File: src/rtl/y86_pkg.sv
// rtl/y86_pkg.sv - Y86-64 icode and register constants, decode result type and field decoder
package y86_pkg;

  localparam logic [3:0] I_HALT   = 4'h0;
  localparam logic [3:0] I_NOP    = 4'h1;
  localparam logic [3:0] I_RRMOVQ = 4'h2;
  localparam logic [3:0] I_IRMOVQ = 4'h3;
  localparam logic [3:0] I_RMMOVQ = 4'h4;
  localparam logic [3:0] I_MRMOVQ = 4'h5;
  localparam logic [3:0] I_OPQ    = 4'h6;
  localparam logic [3:0] I_JXX    = 4'h7;
  localparam logic [3:0] I_CALL   = 4'h8;
  localparam logic [3:0] I_RET    = 4'h9;
  localparam logic [3:0] I_PUSHQ  = 4'hA;
  localparam logic [3:0] I_POPQ   = 4'hB;

  localparam logic [3:0] RNONE       = 4'hF;
  localparam logic [3:0] RSP_DEFAULT = 4'h4;

  typedef struct packed {
    logic [3:0] src_a;
    logic [3:0] src_b;
    logic [3:0] dst_e;
    logic [3:0] dst_m;
    logic       err;
  } decode_t;

  function automatic decode_t decode_fields(
    input logic [3:0] icode,
    input logic [3:0] ra,
    input logic [3:0] rb,
    input logic [3:0] rsp
  );
    decode_t d;
    logic    need_ra;
    logic    need_rb;
    d       = '{src_a: RNONE, src_b: RNONE, dst_e: RNONE, dst_m: RNONE, err: 1'b0};
    need_ra = 1'b0;
    need_rb = 1'b0;
    case (icode)
      I_RRMOVQ: begin d.src_a = ra; d.dst_e = rb; need_ra = 1'b1; need_rb = 1'b1; end
      I_IRMOVQ: begin d.dst_e = rb; need_rb = 1'b1; end
      I_RMMOVQ: begin d.src_a = ra; d.src_b = rb; need_ra = 1'b1; need_rb = 1'b1; end
      I_MRMOVQ: begin d.src_b = rb; d.dst_m = ra; need_ra = 1'b1; need_rb = 1'b1; end
      I_OPQ:    begin d.src_a = ra; d.src_b = rb; d.dst_e = rb; need_ra = 1'b1; need_rb = 1'b1; end
      I_CALL:   begin d.src_b = rsp; d.dst_e = rsp; end
      I_RET:    begin d.src_a = rsp; d.src_b = rsp; d.dst_e = rsp; end
      I_PUSHQ:  begin d.src_a = ra; d.src_b = rsp; d.dst_e = rsp; need_ra = 1'b1; end
      I_POPQ:   begin d.src_a = rsp; d.src_b = rsp; d.dst_e = rsp; d.dst_m = ra; need_ra = 1'b1; end
      I_HALT, I_NOP, I_JXX: ;
      default: ;
    endcase
    d.err = (icode > I_POPQ) || (need_ra && ra == RNONE) || (need_rb && rb == RNONE);
    return d;
  endfunction

endpackage

File: src/rtl/decode_scoreboard.sv
// rtl/decode_scoreboard.sv - pending-destination bits with set/clear and source hazard lookup
module decode_scoreboard
  import y86_pkg::*;
#(
  parameter int NREG = 15
) (
  input  logic       clk,
  input  logic       rst_n,
  input  logic       i_flush,
  input  logic       i_set_en,
  input  logic [3:0] i_set_e,
  input  logic [3:0] i_set_m,
  input  logic       i_clr_en,
  input  logic [3:0] i_clr_idx,
  input  logic [3:0] i_src_a,
  input  logic [3:0] i_src_b,
  output logic       o_hazard
);

  logic [NREG-1:0] r_pending;
  logic [NREG-1:0] w_set;
  logic [NREG-1:0] w_clr;

  always_comb begin
    w_set    = '0;
    w_clr    = '0;
    o_hazard = 1'b0;
    for (int i = 0; i < NREG; i++) begin
      if (4'(i) != RNONE) begin
        if (i_set_en && (i_set_e == 4'(i) || i_set_m == 4'(i))) w_set[i] = 1'b1;
        if (i_clr_en && i_clr_idx == 4'(i)) w_clr[i] = 1'b1;
        if (r_pending[i] && (i_src_a == 4'(i) || i_src_b == 4'(i))) o_hazard = 1'b1;
      end
    end
  end

  // Clear is applied before set so a same-cycle retire cannot drop a fresh claim.
  always_ff @(posedge clk or negedge rst_n) begin
    if (!rst_n) begin
      r_pending <= '0;
    end else if (i_flush) begin
      r_pending <= '0;
    end else begin
      r_pending <= (r_pending & ~w_clr) | w_set;
    end
  end

endmodule

File: src/rtl/decode_stage.sv
// rtl/decode_stage.sv - Y86-64 decode stage with one output register; DECODE_SCOREBOARD_EN enables hazard stalls
module decode_stage
  import y86_pkg::*;
#(
  parameter int         XLEN   = 64,
  parameter int         NREG   = 15,
  parameter logic [3:0] RSP_ID = RSP_DEFAULT
) (
  input  logic            clk,
  input  logic            rst_n,
  input  logic            in_valid,
  output logic            in_ready,
  input  logic [3:0]      in_icode,
  input  logic [3:0]      in_ifun,
  input  logic [3:0]      in_ra,
  input  logic [3:0]      in_rb,
  input  logic [XLEN-1:0] in_valc,
  input  logic [XLEN-1:0] in_valp,
  output logic [3:0]      rd_addr_a,
  output logic [3:0]      rd_addr_b,
  input  logic [XLEN-1:0] rd_data_a,
  input  logic [XLEN-1:0] rd_data_b,
  output logic            out_valid,
  input  logic            out_ready,
  output logic [3:0]      out_icode,
  output logic [3:0]      out_ifun,
  output logic [XLEN-1:0] out_vala,
  output logic [XLEN-1:0] out_valb,
  output logic [XLEN-1:0] out_valc,
  output logic [XLEN-1:0] out_valp,
  output logic [3:0]      out_dste,
  output logic [3:0]      out_dstm,
  output logic            out_err,
  input  logic            wb_valid,
  input  logic [3:0]      wb_dst,
  input  logic            flush
);

  decode_t         w_dec;
  logic            w_hazard_raw;
  logic            w_hazard;
  logic            w_accept;
  logic [XLEN-1:0] w_vala;
  logic [XLEN-1:0] w_valb;

  logic            r_valid;
  logic [3:0]      r_icode;
  logic [3:0]      r_ifun;
  logic [XLEN-1:0] r_vala;
  logic [XLEN-1:0] r_valb;
  logic [XLEN-1:0] r_valc;
  logic [XLEN-1:0] r_valp;
  logic [3:0]      r_dste;
  logic [3:0]      r_dstm;
  logic            r_err;

  assign w_dec     = decode_fields(in_icode, in_ra, in_rb, RSP_ID);
  assign rd_addr_a = w_dec.src_a;
  assign rd_addr_b = w_dec.src_b;
  assign w_vala    = (w_dec.src_a == RNONE) ? '0 : rd_data_a;
  assign w_valb    = (w_dec.src_b == RNONE) ? '0 : rd_data_b;

`ifdef DECODE_SCOREBOARD_EN
  decode_scoreboard #(
    .NREG(NREG)
  ) u_scoreboard (
    .clk       (clk),
    .rst_n     (rst_n),
    .i_flush   (flush),
    .i_set_en  (w_accept && !w_dec.err),
    .i_set_e   (w_dec.dst_e),
    .i_set_m   (w_dec.dst_m),
    .i_clr_en  (wb_valid),
    .i_clr_idx (wb_dst),
    .i_src_a   (w_dec.src_a),
    .i_src_b   (w_dec.src_b),
    .o_hazard  (w_hazard_raw)
  );
`else
  logic w_unused_sb;
  assign w_hazard_raw = 1'b0;
  assign w_unused_sb  = ^{wb_valid, wb_dst, 1'(NREG)};
`endif

  // Faulting instructions write nothing, so they must not wait on older writers.
  assign w_hazard = w_hazard_raw && !w_dec.err;
  assign in_ready = (!r_valid || out_ready) && !w_hazard && !flush;
  assign w_accept = in_valid && in_ready;

  always_ff @(posedge clk or negedge rst_n) begin
    if (!rst_n) begin
      r_valid <= 1'b0;
      r_icode <= 4'h0;
      r_ifun  <= 4'h0;
      r_vala  <= '0;
      r_valb  <= '0;
      r_valc  <= '0;
      r_valp  <= '0;
      r_dste  <= RNONE;
      r_dstm  <= RNONE;
      r_err   <= 1'b0;
    end else if (flush) begin
      r_valid <= 1'b0;
    end else if (w_accept) begin
      r_valid <= 1'b1;
      r_icode <= in_icode;
      r_ifun  <= in_ifun;
      r_vala  <= w_vala;
      r_valb  <= w_valb;
      r_valc  <= in_valc;
      r_valp  <= in_valp;
      r_dste  <= w_dec.dst_e;
      r_dstm  <= w_dec.dst_m;
      r_err   <= w_dec.err;
    end else if (out_ready) begin
      r_valid <= 1'b0;
    end
  end

  assign out_valid = r_valid;
  assign out_icode = r_icode;
  assign out_ifun  = r_ifun;
  assign out_vala  = r_vala;
  assign out_valb  = r_valb;
  assign out_valc  = r_valc;
  assign out_valp  = r_valp;
  assign out_dste  = r_dste;
  assign out_dstm  = r_dstm;
  assign out_err   = r_err;

endmodule

File: config.mk
export PLATFORM = ihp-sg13g2
export DESIGN_NAME = decode_stage
export DESIGN_NICKNAME = d
export VERILOG_FILES = /design/src/rtl/y86_pkg.sv /design/src/rtl/decode_scoreboard.sv /design/src/rtl/decode_stage.sv
export SDC_FILE = /design/constraint.sdc
export NUM_CORES = 1
export LEC_CHECK = 0
export BUFFER_PORTS_ARGS = -buffer_cell sg13g2_buf_2
export CAP_MARGIN = 20
export CORE_MARGIN = 30
export CORE_UTILIZATION = 43
export DETAILED_ROUTE_END_ITERATION = 8
export PLACE_DENSITY_LB_ADDON = 0.2
export SYNTH_ARGS = -nofsm -noshare
export SYNTH_HDL_FRONTEND = slang
export SYNTH_SLANG_ARGS = --single-unit
File: constraint.sdc
create_clock -name clk -period 0.95 [get_ports clk]
set_input_delay 0.1425 -clock clk [delete_from_list [all_inputs] [get_ports clk]]
set_output_delay 0.1425 -clock clk [all_outputs]
set_load 0.01 [all_outputs]
File: ihp-sg13g2_excerpts/config.mk
# From ihp-sg13g2/config.mk (excerpt)
# A value set with ?= is a default, which the design's own settings replace.
export DONT_USE_CELLS += \
sg13g2_lgcp_1 \
sg13g2_sighold \
sg13g2_slgcp_1 \
sg13g2_dfrbp_2
export CORE_MARGIN ?= 17.5
export PLACE_DENSITY ?= 0.65
export MIN_ROUTING_LAYER    ?= Metal2
export MAX_ROUTING_LAYER    ?= Metal5
File: ihp-sg13g2_excerpts/tech.lef
# From ihp-sg13g2/lef/sg13g2_tech.lef (excerpt)
LAYER Metal2
  TYPE ROUTING ;
  DIRECTION VERTICAL ;
  PITCH 0.48 ;
  WIDTH 0.20 ;
END Metal2
LAYER Metal3
  TYPE ROUTING ;
  DIRECTION HORIZONTAL ;
  PITCH 0.42 ;
  WIDTH 0.20 ;
END Metal3
LAYER Metal4
  TYPE ROUTING ;
  DIRECTION VERTICAL ;
  PITCH 0.48 ;
  WIDTH 0.20 ;
END Metal4
LAYER Metal5
  TYPE ROUTING ;
  DIRECTION HORIZONTAL ;
  PITCH 0.42 ;
  WIDTH 0.20 ;
END Metal5
# From ihp-sg13g2/lef/sg13g2_stdcell.lef (excerpt)
SITE CoreSite
  CLASS CORE ;
  SIZE 0.48 BY 3.78 ;
END CoreSite
File: ihp-sg13g2_excerpts/setRC.tcl
# From ihp-sg13g2/setRC.tcl (excerpt)
# Resistance in kohm and capacitance in pF, per um of wire. Final timing uses extracted values instead.
set_layer_rc -layer Metal2 -resistance 2.53519E-03 -capacitance 1.69121E-04
set_layer_rc -layer Metal3 -resistance 1.54329E-03 -capacitance 1.82832E-04
set_layer_rc -layer Metal4 -resistance 6.31424E-04 -capacitance 1.66454E-04
set_layer_rc -layer Metal5 -resistance 6.84051E-04 -capacitance 8.57431E-05
set_wire_rc -signal -resistance 2.07259E-03 -capacitance 1.73072E-04
set_wire_rc -clock -resistance 2.48603E-03 -capacitance 1.44812E-04
File: ihp-sg13g2_excerpts/cells.lib
/* An excerpt, not the whole library; the values are those that the flow read. It holds, for a
   selection of cell families, the type with the most instances after synthesis of the first run. It
   also covers part of the worst setup path after layout of the first run. Delay tables are given
   for some arcs of that path, cut to the rows and columns near its slews and loads. The other
   tables are samples, cut to their first index points. Everything else is left out. */
/* ihp-sg13g2/lib/sg13g2_stdcell_typ_1p20V_25C.lib */
library (sg13g2_stdcell_typ_1p20V_25C) {
  delay_model : table_lookup;
  capacitive_load_unit (1,pf);
  leakage_power_unit : "1pW";
  time_unit : "1ns";
  voltage_unit : "1V";
  input_threshold_pct_fall : 50;
  input_threshold_pct_rise : 50;
  nom_temperature : 25;
  nom_voltage : 1.2;
  output_threshold_pct_fall : 50;
  output_threshold_pct_rise : 50;
  slew_lower_threshold_pct_fall : 20;
  slew_lower_threshold_pct_rise : 20;
  slew_upper_threshold_pct_fall : 80;
  slew_upper_threshold_pct_rise : 80;
  operating_conditions (sg13g2_stdcell_typ_1p20V_25C) {
    process : 1;
    temperature : 25;
    voltage : 1.2;
  }
  power_lut_template (POWER_7x7ds1) {
    variable_1 : input_transition_time;
    variable_2 : total_output_net_capacitance;
  }
  lu_table_template (TIMING_DELAY_7x7ds1) {
    variable_1 : input_net_transition;
    variable_2 : total_output_net_capacitance;
  }
  power_lut_template (passive_POWER_7x1ds1) {
    variable_1 : input_transition_time;
  }
  cell (sg13g2_buf_16) {
    area : 45.36;
    pin (X) {
      direction : "output";
      function : "A";
      timing () {
        related_pin : "A";
        timing_sense : positive_unate;
        timing_type : combinational;
        cell_rise (TIMING_DELAY_7x7ds1) {
          index_1 ("0.0186, 0.0966, 0.174");
          index_2 ("0.001, 0.3744");
          values ( \
            "0.0559696, 0.129942", \
            "0.09361, 0.168776", \
            "0.118026, 0.195208" \
          );
        }
      }
    }
    pin (A) {
      direction : "input";
      capacitance : 0.0170499;
      rise_capacitance : 0.0173358;
      fall_capacitance : 0.016764;
    }
  }
  cell (sg13g2_buf_8) {
    area : 23.5872;
    pin (X) {
      direction : "output";
      function : "A";
      timing () {
        related_pin : "A";
        timing_sense : positive_unate;
        timing_type : combinational;
        cell_rise (TIMING_DELAY_7x7ds1) {
          index_1 ("0.0966, 0.174, 0.3294");
          index_2 ("0.001, 0.1872");
          values ( \
            "0.0936785, 0.167695", \
            "0.118276, 0.194256", \
            "0.153844, 0.234287" \
          );
        }
      }
    }
    pin (A) {
      direction : "input";
      capacitance : 0.00856578;
      rise_capacitance : 0.00870885;
      fall_capacitance : 0.00842272;
    }
  }
  cell (sg13g2_dfrbpq_1) {
    area : 48.9888;
    cell_leakage_power : 510.516;
    pin (Q) {
      direction : "output";
      function : "IQ";
      timing () {
        related_pin : "CLK";
        timing_sense : non_unate;
        timing_type : rising_edge;
        cell_fall (TIMING_DELAY_7x7ds1) {
          index_1 ("0.0186, 0.0966, 0.174");
          index_2 ("0.001, 0.0234");
          values ( \
            "0.154285, 0.209118", \
            "0.191894, 0.246853", \
            "0.217177, 0.272107" \
          );
        }
      }
    }
    pin (CLK) {
      direction : "input";
      capacitance : 0.00276968;
      rise_capacitance : 0.00296935;
      fall_capacitance : 0.00253673;
      internal_power () {
        rise_power (passive_POWER_7x1ds1) {
          index_1 ("0.0186, 0.0966");
          values ( \
            "0.0110468, 0.0106605" \
          );
        }
      }
    }
    pin (D) {
      direction : "input";
      capacitance : 0.00141962;
      rise_capacitance : 0.00140953;
      fall_capacitance : 0.00142972;
    }
    pin (RESET_B) {
      direction : "input";
      capacitance : 0.00508666;
      rise_capacitance : 0.00509659;
      fall_capacitance : 0.00507838;
    }
    ff (IQ,IQN) {
      clear : "RESET_B'";
      clocked_on : "CLK";
      next_state : "D";
    }
  }
  cell (sg13g2_mux2_1) {
    area : 18.144;
    cell_leakage_power : 246.339;
    pin (X) {
      direction : "output";
      function : "(!S*A0)+(S*A1)";
      internal_power () {
        related_pin : "S";
        rise_power (POWER_7x7ds1) {
          index_1 ("0.0186, 0.0966, 0.174");
          index_2 ("0.001, 0.0234, 0.039");
          values ( \
            "0.00907677, 0.00945737, 0.00948487", \
            "0.00898543, 0.00934673, 0.00940513", \
            "0.00895423, 0.00924473, 0.00930633" \
          );
        }
      }
    }
    pin (A0) {
      direction : "input";
      capacitance : 0.00278055;
      rise_capacitance : 0.00282301;
      fall_capacitance : 0.00273808;
    }
    pin (A1) {
      direction : "input";
      capacitance : 0.00288461;
      rise_capacitance : 0.0029269;
      fall_capacitance : 0.00284232;
    }
    pin (S) {
      direction : "input";
      capacitance : 0.00505031;
      rise_capacitance : 0.00509659;
      fall_capacitance : 0.00500403;
    }
  }
  cell (sg13g2_nand2_1) {
    area : 7.2576;
    cell_leakage_power : 81.2456;
    pin (Y) {
      direction : "output";
      function : "!(A*B)";
    }
    pin (A) {
      direction : "input";
      capacitance : 0.00288593;
      rise_capacitance : 0.00292764;
      fall_capacitance : 0.00284422;
    }
    pin (B) {
      direction : "input";
      capacitance : 0.00297812;
      rise_capacitance : 0.00309603;
      fall_capacitance : 0.0028602;
    }
  }
  cell (sg13g2_nand2_2) {
    area : 10.8864;
    pin (Y) {
      direction : "output";
      function : "!(A*B)";
      timing () {
        related_pin : "A";
        timing_sense : negative_unate;
        timing_type : combinational;
        cell_fall (TIMING_DELAY_7x7ds1) {
          index_1 ("0.0186, 0.0966, 0.174");
          index_2 ("0.001, 0.0468");
          values ( \
            "0.027759, 0.128487", \
            "0.0486642, 0.169885", \
            "0.0604594, 0.205843" \
          );
        }
      }
    }
    pin (A) {
      direction : "input";
      capacitance : 0.00559162;
      rise_capacitance : 0.00568422;
      fall_capacitance : 0.00549903;
    }
    pin (B) {
      direction : "input";
      capacitance : 0.00571313;
      rise_capacitance : 0.00595231;
      fall_capacitance : 0.00547395;
    }
  }
  cell (sg13g2_nor2b_2) {
    area : 12.7008;
    pin (Y) {
      direction : "output";
      function : "!(A+!B_N)";
      timing () {
        related_pin : "B_N";
        timing_sense : positive_unate;
        timing_type : combinational;
        cell_fall (TIMING_DELAY_7x7ds1) {
          index_1 ("0.0186, 0.0966");
          index_2 ("0.001, 0.0468");
          values ( \
            "0.0700496, 0.129777", \
            "0.10684, 0.167617" \
          );
        }
      }
    }
    pin (A) {
      direction : "input";
      capacitance : 0.00567165;
      rise_capacitance : 0.00582798;
      fall_capacitance : 0.00551533;
    }
    pin (B_N) {
      direction : "input";
      capacitance : 0.00268047;
      rise_capacitance : 0.00272502;
      fall_capacitance : 0.00263592;
    }
  }
  cell (sg13g2_nor3_2) {
    area : 16.3296;
    pin (Y) {
      direction : "output";
      function : "!(A+B+C)";
      timing () {
        related_pin : "C";
        timing_sense : negative_unate;
        timing_type : combinational;
        cell_rise (TIMING_DELAY_7x7ds1) {
          index_1 ("0.0186, 0.0966");
          index_2 ("0.001, 0.0468, 0.078");
          values ( \
            "0.0462979, 0.253526, 0.390759", \
            "0.0695274, 0.282839, 0.420789" \
          );
        }
      }
    }
    pin (A) {
      direction : "input";
      capacitance : 0.00575969;
      rise_capacitance : 0.00569391;
      fall_capacitance : 0.00582547;
    }
    pin (B) {
      direction : "input";
      capacitance : 0.0057518;
      rise_capacitance : 0.00575015;
      fall_capacitance : 0.00575344;
    }
    pin (C) {
      direction : "input";
      capacitance : 0.00557185;
      rise_capacitance : 0.00574315;
      fall_capacitance : 0.00540054;
    }
  }
  cell (sg13g2_o21ai_1) {
    area : 9.072;
    cell_leakage_power : 126.64;
    pin (Y) {
      direction : "output";
      function : "!((A1+A2)*B1)";
      timing () {
        related_pin : "A2";
        timing_sense : negative_unate;
        timing_type : combinational;
        cell_rise (TIMING_DELAY_7x7ds1) {
          index_1 ("0.0186, 0.0966");
          index_2 ("0.001, 0.0234");
          values ( \
            "0.0584838, 0.216364", \
            "0.0878974, 0.251992" \
          );
        }
      }
    }
    pin (A1) {
      direction : "input";
      capacitance : 0.00337155;
      rise_capacitance : 0.00346418;
      fall_capacitance : 0.00327892;
    }
    pin (A2) {
      direction : "input";
      capacitance : 0.0033406;
      rise_capacitance : 0.00352754;
      fall_capacitance : 0.00315366;
    }
    pin (B1) {
      direction : "input";
      capacitance : 0.00320963;
      rise_capacitance : 0.00329962;
      fall_capacitance : 0.00311964;
    }
  }
}
# Use of the excerpt's cells after synthesis of the first run
[synth_cells_by_type] lib_cell="dfrbpq_1" n=274 area_um2=13422.9
[synth_cells_by_type] lib_cell="o21ai_1" n=141 area_um2=1279.2
[synth_cells_by_type] lib_cell="mux2_1" n=135 area_um2=2449.4
[synth_cells_by_type] lib_cell="nand2_1" n=133 area_um2=965.3
[synth_cells_by_type] lib_cell="buf_8" n=18 area_um2=424.6
[synth_cells_by_type] lib_cell="nor2b_2" n=1 area_um2=12.7
[synth_cells_by_type] lib_cell="nand2_2" n=1 area_um2=10.9
[synth_cells_by_type] lib_cell="other types (17)" n=247 area_um2=1999.3
[synth_cells_by_type] lib_cell="all cells" n=950 area_um2=20564.2

# Slew, load and delay along the final worst setup path of the first run
# Loads are pin plus wire capacitance. Wire resistance can move a delay away from a plain table lookup.
[layout_launch] path_type="flip-flop to flip-flop" launch_clk_at_ns=0.2981
[layout_path_arcs] lib_cell="dfrbpq_1" pins="CLK -> Q" edge_in_out="rise -> fall" input_wire_delay_ns=0.0000 input_slew_ns=0.0253 load_pF=0.0074 cell_delay_ns=0.1731 out_arrival_ns=0.4712
[layout_path_arcs] lib_cell="nor2b_2" pins="B_N -> Y" edge_in_out="fall -> fall" input_wire_delay_ns=0.0001 input_slew_ns=0.0318 load_pF=0.0095 cell_delay_ns=0.0873 out_arrival_ns=0.5586
[layout_path_arcs] lib_cell="nor3_2" pins="C -> Y" edge_in_out="fall -> rise" input_wire_delay_ns=0.0001 input_slew_ns=0.0320 load_pF=0.0254 cell_delay_ns=0.1613 out_arrival_ns=0.7200
[layout_path_arcs] lib_cell="buf_8" pins="A -> X" edge_in_out="rise -> rise" input_wire_delay_ns=0.0002 input_slew_ns=0.1877 load_pF=0.1111 cell_delay_ns=0.1639 out_arrival_ns=0.8842
[layout_path_arcs] lib_cell="buf_16" pins="A -> X" edge_in_out="rise -> rise" input_wire_delay_ns=0.0014 input_slew_ns=0.0717 load_pF=0.0742 cell_delay_ns=0.0955 out_arrival_ns=0.9811
[layout_path_arcs] lib_cell="buf_16" pins="A -> X" edge_in_out="rise -> rise" input_wire_delay_ns=0.0026 input_slew_ns=0.0335 load_pF=0.1201 cell_delay_ns=0.0862 out_arrival_ns=1.0698
[layout_path_arcs] lib_cell="buf_16" pins="A -> X" edge_in_out="rise -> rise" input_wire_delay_ns=0.0019 input_slew_ns=0.0428 load_pF=0.0355 cell_delay_ns=0.0744 out_arrival_ns=1.1461
[layout_path_arcs] lib_cell="nand2_2" pins="A -> Y" edge_in_out="rise -> fall" input_wire_delay_ns=0.0004 input_slew_ns=0.0236 load_pF=0.0123 cell_delay_ns=0.0542 out_arrival_ns=1.2007
[layout_path_arcs] lib_cell="o21ai_1" pins="A2 -> Y" edge_in_out="fall -> rise" input_wire_delay_ns=0.0003 input_slew_ns=0.0478 load_pF=0.0046 cell_delay_ns=0.0952 out_arrival_ns=1.2962
[layout_path_end] arrival_ns=1.2962 required_time_ns=1.1151 slack_ns=-0.1811

==> metrics, run 1 <==
outcome=finished with violations; failing checks=negative setup slack; DIE AREA=77670 sq um; Worst VDD drop=16.69 mV; leakage power=1242 nW; CTS tree=built; final period utilization=1.191; Fmax=884.1 MHz; largest net degree at the start of global routing=9; Syn Area/Cell=21.65 sq um; FF-to-FF setup slack=-0.18 ns; r2r startpoint=out_valid; first-pass GRT wire length=89.22 mm; DRT Pass-1 Iters=4; Rel. slew slack=0.9056; total CTS buffers=44; pwr dens=between 1000 and 1500 nW/um^2; GRT Overall Usage=0.1042; Clock Tree Buf Depth=3; hold path depth=3; MaxCap Viol Count=0; final WL=67.84 mm; fin. max-slew vios=0; final hold violations=0; GPL Wtd Cong=roughly 0.64; HP Class=in2reg; RSZ-0062 raised after global routing=true; Mapped Cells=950; Final HPWL DP=51.84 mm; DRC Markers=0; Metal3 WL=32.67 mm; crit path capture type=flop; placed insts=1647; syn_nets=1232; Routed Metal4 length=1.969 mm; Worst-Skew Late Latency=0.30 ns; Clk pwr share=0.306; Ports=565; Synth Warn #=1; sequential power share=0.536; Wirelength per Cell=roughly 37 microns; clock-pin slew on the worst setup and hold paths=roughly 0.030 ns; Yosys reg bits=between 200 and 300; synth unique cells=24; fin cells=1835; WS Path Type=reg2reg; core footprint=47060 sq um; Metal2 wire length=33.20 mm; clk root buf=buf_8; pins over their fanout limit=0; starting density of the core=0.4370; final worst slack=-0.1811 ns; crit path max fanout=7; critical path launch point type=flop; switching share of total power=0.1905; DRT iter0 DRCs=518; clk sinks=274; mapped cell area=20560 sq um; grt ovf=0; Seq/Total Area, Yosys=0.6527; Routed Antenna Nets=0; Die Wd=278.7 microns; most common cell after layout, fill and taps aside=buf_2; commonest cells after routing, fill and taps aside=buf_2 (596), dfrbpq_1 (274), o21ai_1 (141), mux2_1 (135), dlygate4sd3_1 (105); Hold Path Sink=out_valb[0]; Post-DP Area=27420 sq um; most used cell, CP=buf_16; Vias=around 10k; pre-CTS setup slack=-0.5322 ns; clk_skew=~0.0057 ns; worst slew pin tran=0.2367 ns; vias per inst=5.610; Switch Pwr=6.487 mW; CP peak stage delay=around 0.17 ns; # setup viols final=around 270; port buffer count=559; minimum clock period=1.131 ns; CTS H-tree lvls=3; R2R Path End=out_valb[34]; vias in the first global route=10.75k; P&R area growth vs syn=63.70%; slowest CP cell=dfrbpq_1; Antenna diodes=0; share of layout cells above drive strength 1=0.4507; Internal Power=between 20 and 30 mW; hold_ws=0.02102 ns; Tap Count=0; Core Util, Final=0.7154; Die H=between 200 and 300 microns; nets@finish=~2.1k; Worst EP required=1.12 ns; Critical Path, Cell by Cell=nor2b_2 > nor3_2 > buf_8 > buf_16 > buf_16 > buf_16 > nand2_2 > o21ai_1; Core Rows=57; Hold Startpoint=rd_data_b[0]; final instance area=roughly 34000 sq um; combinational power share=0.158; data arrival time of the worst path=between 1 and 1.5 ns; Worst Reg-to-Reg Cells=8; initial antenna violation count=0
==> cells by family after synthesis <==
group / Yosys count / share of synthesized area
buf+inv: 157 / 0.06635
mux: 135 / 0.1191
flops: 274 / 0.6527
simple gates: 224 / 0.08920
compound gates: 160 / 0.07260
==> metrics by stage <==
stage	power (mW)	setup TNS [ns]
3_5_place_dp	22.80	-63.28
2_1_floorplan	19.95	-1.464
4_1_cts	33.77	-31.28
5_1_grt	34.90	-37.95
3_3_place_gp	22.72	-50.80
6_report	34.06	-27.42
==> power groups by stage <==
stage / clock, mW / combinational, mW / sequential [mW]
3_3_place_gp: 0 / 4.44 / 18.3
3_5_place_dp: 0 / 4.49 / 18.3
2_1_floorplan: 0 / 1.39 / 18.6
5_1_grt: 10.8 / 5.72 / 18.4
4_1_cts: 10.5 / 5.10 / 18.2
6_report: 10.4 / 5.39 / 18.3
==> worst max path at each step <==
stage / startpoint / endpoint / slack [ns] / depth (start not counted)
after floorplan: out_valid / out_valc[0] / -0.01 / 6
after global placement: in_valid / out_valp[34] / -0.29 / 7
after detailed placement: in_valid / out_valp[37] / -0.53 / 8
after CTS: out_valid / out_valc[39] / -0.17 / 7
after global routing: out_valid / out_valb[34] / -0.22 / 8
final: out_valid / out_valb[34] / -0.18 / 8
==> timing repair <==
action,4_1_cts,5_1_grt
pin swaps,101,58
endpoints found under the hold margin,74,31
gates resized for setup,168,76
setup endpoints to repair,271,280
setup buffers,30,18
hold buffers,74,31
==> registers in the layout (all words and copies together), names as in the netlist <==
signal	flops
out_dste	4
out_dstm	4
out_err	1
out_icode	4
out_ifun	4
out_vala	64
out_valb	64
out_valc	64
out_valid	1
out_valp	64
==> critical path: cells and delay by family (launching register included) <==
kind	cells	cell delay, ns
and+or+nand+nor	3	0.30
DFF	1	0.17
AOI/OAI and AO/OA	1	0.10
buffers and inverters	4	0.42
==> Yosys cell counts <==
| cell type | number | area [sq um] |
|---|---|---|
| or4_1 | 4 | 58.06 |
| dfrbpq_1 | 274 | 13420 |
| nor2b_2 | 1 | 12.70 |
| nor2_1 | 5 | 36.29 |
| inv_1 | 82 | 446.3 |
| o21ai_1 | 141 | 1279 |
| buf_1 | 21 | 152.4 |
| nor2b_1 | 3 | 27.22 |
| nand3_1 | 65 | 589.7 |
| a221oi_1 | 6 | 87.09 |
| inv_2 | 1 | 7.258 |
| buf_2 | 32 | 290.3 |
| mux2_1 | 135 | 2449 |
| nand2_2 | 1 | 10.89 |
| nand2b_2 | 1 | 14.52 |
| buf_4 | 3 | 43.55 |
| nand2_1 | 133 | 965.3 |
| nor3_1 | 3 | 27.22 |
| and4_1 | 1 | 14.52 |
| nand2b_1 | 3 | 27.22 |
| nand3b_1 | 4 | 50.80 |
| buf_8 | 18 | 424.6 |
| a21oi_1 | 8 | 72.58 |
| a22oi_1 | 5 | 54.24 |
==> routing by layer <==
layer   up-vias  global-route usage  part of all wire
Metal1     5186                   -                 -
Metal2     4876              0.2300              0.49
Metal3      232              0.1870              0.48
Metal4        0            0.003547             0.029
Metal5        -                   0                 0
==> final cells by class <==
class	count	area, sq um
sequential	274	13420
fill	1854	13390
timing repair buffer	909	11740
multi-input combinational	519	5977
clock buffer	50	2072
inverter	83	453.6
Power figures use the tool's default switching activity.
==> inputs of run 2 (changes only) <==
--- a/config.mk
+++ b/config.mk
@@ -7,6 +7,7 @@
 export LEC_CHECK = 0
 export BUFFER_PORTS_ARGS = -buffer_cell sg13g2_buf_2
 export CAP_MARGIN = 20
+export CORE_ASPECT_RATIO = 0.7
 export CORE_MARGIN = 30
 export CORE_UTILIZATION = 43
 export DETAILED_ROUTE_END_ITERATION = 8
==> metrics, run 2 (same netlist as run 1, synthesis figures left out) <==
outcome=finished with violations; failing checks=negative setup slack; Hold Path Sink=out_valb[49]; FF-to-FF setup slack=-0.24 ns (-0.06 ns); CTS tree=built; starting density of the core=0.4341 (-0.002962); Final HPWL DP=52.09 mm (+0.47%); clk sinks=274 (unchanged); port buffer count=559 (unchanged); grt ovf=0 (unchanged); GPL Wtd Cong=0.6151 (-4.1%); # setup viols final=274 (+2.2%); CTS H-tree lvls=3 (unchanged); Core Util, Final=0.7647 (+0.04934); total CTS buffers=44 (unchanged); first-pass GRT wire length=100.5 mm (+13%); initial antenna violation count=0 (unchanged); Worst Reg-to-Reg Cells=9 (+1); HP Class=in2reg; vias per inst=5.864 (+4.5%); final worst slack=-0.2388 ns (-0.05771 ns); Worst VDD drop=22.40 mV (+34%); WP buf/inv=5 (+1); placed insts=1636 (-0.67%); Wirelength per Cell=38.50 microns (+4.1%); Die H=243.0 microns (-13%); data arrival time of the worst path=1.33 ns (+0.03 ns); pre-CTS setup slack=-0.4882 ns (+0.04396 ns); MaxCap Viol Count=0 (unchanged); vias in the first global route=11.62k (+8.1%); Worst Setup SP=out_valid; clk root buf=buf_8; Hold Startpoint=rd_data_b[49]; clock-pin slew on the worst setup and hold paths=0.03 ns (about the same); setup TNS=-41.22 ns (-13.80 ns); RSZ-0062 raised after global routing=true; r2r startpoint=out_valid; core footprint=47380 sq um (+0.68%); Routed Antenna Nets=0 (unchanged); Worst EP required=1.09 ns (-0.03 ns); Die Wd=321.4 microns (+15%); minimum clock period=1.189 ns (+0.05771 ns); Fmax=841.2 MHz (-4.9%); Antenna diodes=0 (unchanged); DRT Pass-1 Iters=5 (+1); Tap Count=0 (unchanged); largest net degree at the start of global routing=9 (unchanged); final period utilization=1.251 (+0.06075); commonest cells after routing, fill and taps aside=buf_2 (600), dfrbpq_1 (274), dlygate4sd3_1 (237), o21ai_1 (141), mux2_1 (135); slowest CP cell=dfrbpq_1; most common cell after layout, fill and taps aside=buf_2; critical path launch point type=flop; Core Rows=48 (-16%); hold_ws=0.02810 ns (+0.007075 ns); Vias=11.51k (+12%); DIE AREA=78080 sq um (+0.54%); crit path capture type=flop; fin cells=1962 (+6.9%); Worst-Skew Late Latency=0.31 ns (about the same); Power, Total=34.66 mW (+1.8%); hold path depth=3 (unchanged); Post-DP Area=27440 sq um (about the same); clk_skew=0.006690 ns (+0.001035 ns); leakage power=1185 nW (-4.6%); R2R Path End=out_vala[56]; Ports=565 (unchanged); WS Path Type=reg2reg; DRT iter0 DRCs=776 (+50%); nets@finish=2240 (+6.0%); final instance area=36230 sq um (+7.6%); Clock Tree Buf Depth=3 (unchanged); worst slew pin tran=0.2055 ns (-0.03119 ns); Critical Path, Cell by Cell=nor2b_2 > nor3_2 > buf_8 > buf_16 > buf_16 > buf_16 > buf_16 > nand3_1 > o21ai_1; CP peak stage delay=0.17 ns (about the same); most used cell, CP=buf_16; GRT Overall Usage=0.1164 (+0.01228); final hold violations=0 (unchanged); Rel. slew slack=0.9180 (+0.01244); fin. max-slew vios=0 (unchanged); pins over their fanout limit=0 (unchanged); DRC Markers=0 (unchanged); pwr dens=956.5 nW/um^2 (-5.4%); share of layout cells above drive strength 1=0.4292 (-0.02153); CP delay by family, top=buffers and inverters; crit path max fanout=7 (unchanged); P&R area growth vs syn=76.19%; final WL=75.54 mm (+11%)
## run 2: cell count changes in the layout (fill, tap and decap cells not counted), moves of 4 or more
cell,previous run,this run
buf_2,596,600
buf_8,73,61
buf_16,94,109
buf_1,85,64
buf_4,6,15
dlygate4sd3_1,105,237
## run 2: layout make-up
class / instances / area (sq um)
Clock buffer: 50 / 2072
Fill cell: 1621 / 11150
Inverter: 83 / 457.2
Multi-Input combinational cell: 519 / 5973
Sequential cell: 274 / 13420
Timing Repair Buffer: 1036 / 14310
## run 2: worst register-to-register path: cells and delay by family, from the launching register on
kind                   cells  stage delay, ns
and+or+nand+nor            3            0.32
DFF                        1            0.17
AOI/OAI and AO/OA          1            0.12
buffers and inverters      5            0.41
## run 2: layer usage
layer,GRT usage,routed length (microns),up-vias,part of all wire
Metal2,0.3046,42400,5670,0.56
Metal5,0,21,-,0.00028
Metal4,0.005769,3152,6,0.042
Metal3,0.1705,29960,385,0.40
Metal1,-,-,5445,-
## run 2: how the worst max path moves through the flow
stage,endpoint,slack (ns),depth (start not counted)
floorplan,out_valc[0],-0.01,6
global placement,out_valb[54],-0.28,8
detailed placement,out_valb[17],-0.49,10
CTS,out_valc[33],-0.22,8
global route,out_vala[50],-0.28,10
finish,out_vala[56],-0.24,9
## run 2: report_power, final
group	internal [mW]	total, mW	switching [mW]
logic	3.34	5.91	2.57
registers	17.7	18.3	0.630
clock network	6.94	10.5	3.51
total	27.9	34.7	6.71
## run 2: timing repair
item / in CTS / in global routing
pin swaps: 98 / 53
setup buffers: 22 / 25
hold buffers: 232 / 5
resized for setup: 170 / 65
endpoints found under the hold margin: 232 / 5
endpoints found under the setup margin: 276 / 283
==> inputs of run 3 (changes only) <==
--- a/config.mk
+++ b/config.mk
@@ -9,9 +9,10 @@
 export CAP_MARGIN = 20
 export CORE_ASPECT_RATIO = 0.7
 export CORE_MARGIN = 30
-export CORE_UTILIZATION = 43
+export CORE_UTILIZATION = 25
 export DETAILED_ROUTE_END_ITERATION = 8
 export PLACE_DENSITY_LB_ADDON = 0.2
+export SLEW_MARGIN = 10
 export SYNTH_ARGS = -nofsm -noshare
 export SYNTH_HDL_FRONTEND = slang
 export SYNTH_SLANG_ARGS = --single-unit
==> metrics, run 3 (same netlist as run 1, synthesis figures left out) <==
failing checks=negative setup slack; pwr dens=1011 nW/um^2 (+5.7%); FF-to-FF setup slack=-0.17 ns (+0.07 ns); DRC Markers=0 (unchanged); Core Util, Final=0.4274 (-0.3374); final WL=71.13 mm (-5.8%); most common cell after layout, fill and taps aside=buf_2; final period utilization=1.176 (-0.07546); CTS H-tree lvls=3 (unchanged); worst slew pin tran=0.2445 ns (+0.03896 ns); initial antenna violation count=0 (unchanged); nets@finish=2128 (-5.0%); Worst EP required=1.08 ns (about the same); fin. max-slew vios=0 (unchanged); clk root buf=buf_16; Worst VDD drop=14.86 mV (-34%); critical path launch point type=flop; final hold violations=0 (unchanged); Rel. slew slack=0.9025 (-0.01554); Worst Reg-to-Reg Cells=8 (-1); outcome=finished with violations; final worst slack=-0.1672 ns (+0.07169 ns); largest net degree at the start of global routing=9 (unchanged); first-pass GRT wire length=94.82 mm (-5.7%); sequential power share=0.518 (-0.010); DRT Pass-1 Iters=4 (-1); GPL Wtd Cong=0.5690 (-7.5%); switching share of total power=0.1919 (-0.001845); data arrival time of the worst path=1.25 ns (-0.08 ns); pins over their fanout limit=0 (unchanged); grt ovf=0 (unchanged); WS Path Type=reg2reg; DRT iter0 DRCs=476 (-39%); minimum clock period=1.117 ns (-0.07169 ns); port buffer count=559 (unchanged); share of layout cells above drive strength 1=0.4762 (+0.04706); combinational power share=0.158 (-0.013); CTS tree=built; Metal2 wire length=41.93 mm (-1.1%); core footprint=81500 sq um (+72%); total CTS buffers=44 (unchanged); Core Rows=63 (+31%); Clk pwr share=0.324 (+0.022); vias per inst=5.522 (-5.8%); Tap Count=0 (unchanged); Vias=10.22k (-11%); crit path max fanout=8 (+1); clk sinks=274 (unchanged); r2r startpoint=out_valid; Final HPWL DP=57.24 mm (+9.9%); GRT Overall Usage=0.07211 (-0.04433); HP Class=in2reg; vias in the first global route=11.09k (-4.6%); Internal Power=28.45 mW (+1.8%); commonest cells after routing, fill and taps aside=buf_2 (607), dfrbpq_1 (274), o21ai_1 (141), mux2_1 (135), buf_16 (128); Fmax=895.1 MHz (+6.4%); Worst Setup SP=out_valid; highest metal used=Metal4; Switch Pwr=6.758 mW (+0.64%); Routed Antenna Nets=0 (unchanged); clock-pin slew on the worst setup and hold paths=0.03 ns (about the same); clk_skew=0.005498 ns (-0.001192 ns); starting density of the core=0.2523 (-0.1817); Die Wd=402.8 microns (+25%); crit path capture type=flop; Die H=300.0 microns (+23%); Antenna diodes=0 (unchanged); P&R area growth vs syn=69.38%; Routed Metal4 length=975 microns (-69%); leakage power=3301 nW (+180%); Clock Tree Buf Depth=3 (unchanged); Wirelength per Cell=38.45 microns (-0.13%); MaxCap Viol Count=0 (unchanged); R2R Path End=out_err; worst setup path endpoint=out_err; DIE AREA=120800 sq um (+55%); Ports=565 (unchanged); # setup viols final=273 (-0.36%); Metal3 WL=28.23 mm (-5.8%); RSZ-0062 raised after global routing=true; Power, Total=35.22 mW (+1.6%); Worst-Skew Late Latency=0.27 ns (-0.04 ns)
-- run 3: how the worst min path moves through the flow --
stage | start | endpoint | slack, ns | cells after the start
floorplan | flush | out_valid | 0.20 | 1
global placement | out_valb[12] | out_valb[12] | 0.27 | 2
detailed placement | out_valb[39] | out_valb[39] | 0.28 | 2
CTS | rd_data_b[2] | out_valb[2] | 0.00001 | 3
global route | rd_data_b[24] | out_valb[24] | 0.002 | 3
finish | rd_data_a[23] | out_vala[23] | 0.04 | 3
-- run 3: through the flow --
step | hold WS (ns) | cells | worst slack [ns] | instance area (sq um) | setup TNS, ns
floorplan | 0.1952 | 950 | -0.01191 | 20660 | -1.464
global placement | 0.2714 | 1638 | -0.2689 | 27370 | -54.93
detailed placement | 0.2757 | 1643 | -0.4290 | 27410 | -61.70
CTS | 0.00001307 | 1824 | -0.1848 | 32500 | -31.02
global route | 0.002083 | 1850 | -0.2283 | 34830 | -45.68
finish | 0.04278 | 1850 | -0.1672 | 34830 | -30.52
-- run 3: critical path, cell delays in order (launching register included) --
cell	delay, ns
dfrbpq_1	0.17
buf_1	0.07
buf_2	0.08
nand2b_1	0.05
nand3b_1	0.14
buf_4	0.14
buf_16	0.09
a221oi_1	0.14
a22oi_1	0.09
-- run 3: area by class of cell --
type,instances,area (sq um)
repair buffers,924,12590
inverters,83,455.4
multi-input cells,519,6093
clock buffers,50,2268
flip-flops and latches,274,13420
fillers,4727,46670
-- run 3: what timing repair did --
| item | in CTS | in global routing |
|---|---|---|
| endpoints found under the hold margin | 110 | 0 |
| resized for setup | 109 | 203 |
| setup endpoints to repair | 276 | 283 |
| pin swaps | 25 | 83 |
| setup buffers | 22 | 39 |
| hold buffers | 110 | 0 |
-- run 3: power by group through the flow --
stage	clock (mW)	combinational, mW	sequential [mW]
floorplan	0	1.39	18.6
global placement	0	4.59	18.3
detailed placement	0	4.59	18.3
CTS	11.6	5.11	18.2
global route	12.0	5.95	18.4
finish	11.4	5.56	18.2
-- run 3: metal layers --
layer   GRT usage  vias up
Metal1          -     5204
Metal2     0.1882     4906
Metal3     0.1076      105
Metal4  0.0007337        0
Metal5          0        -
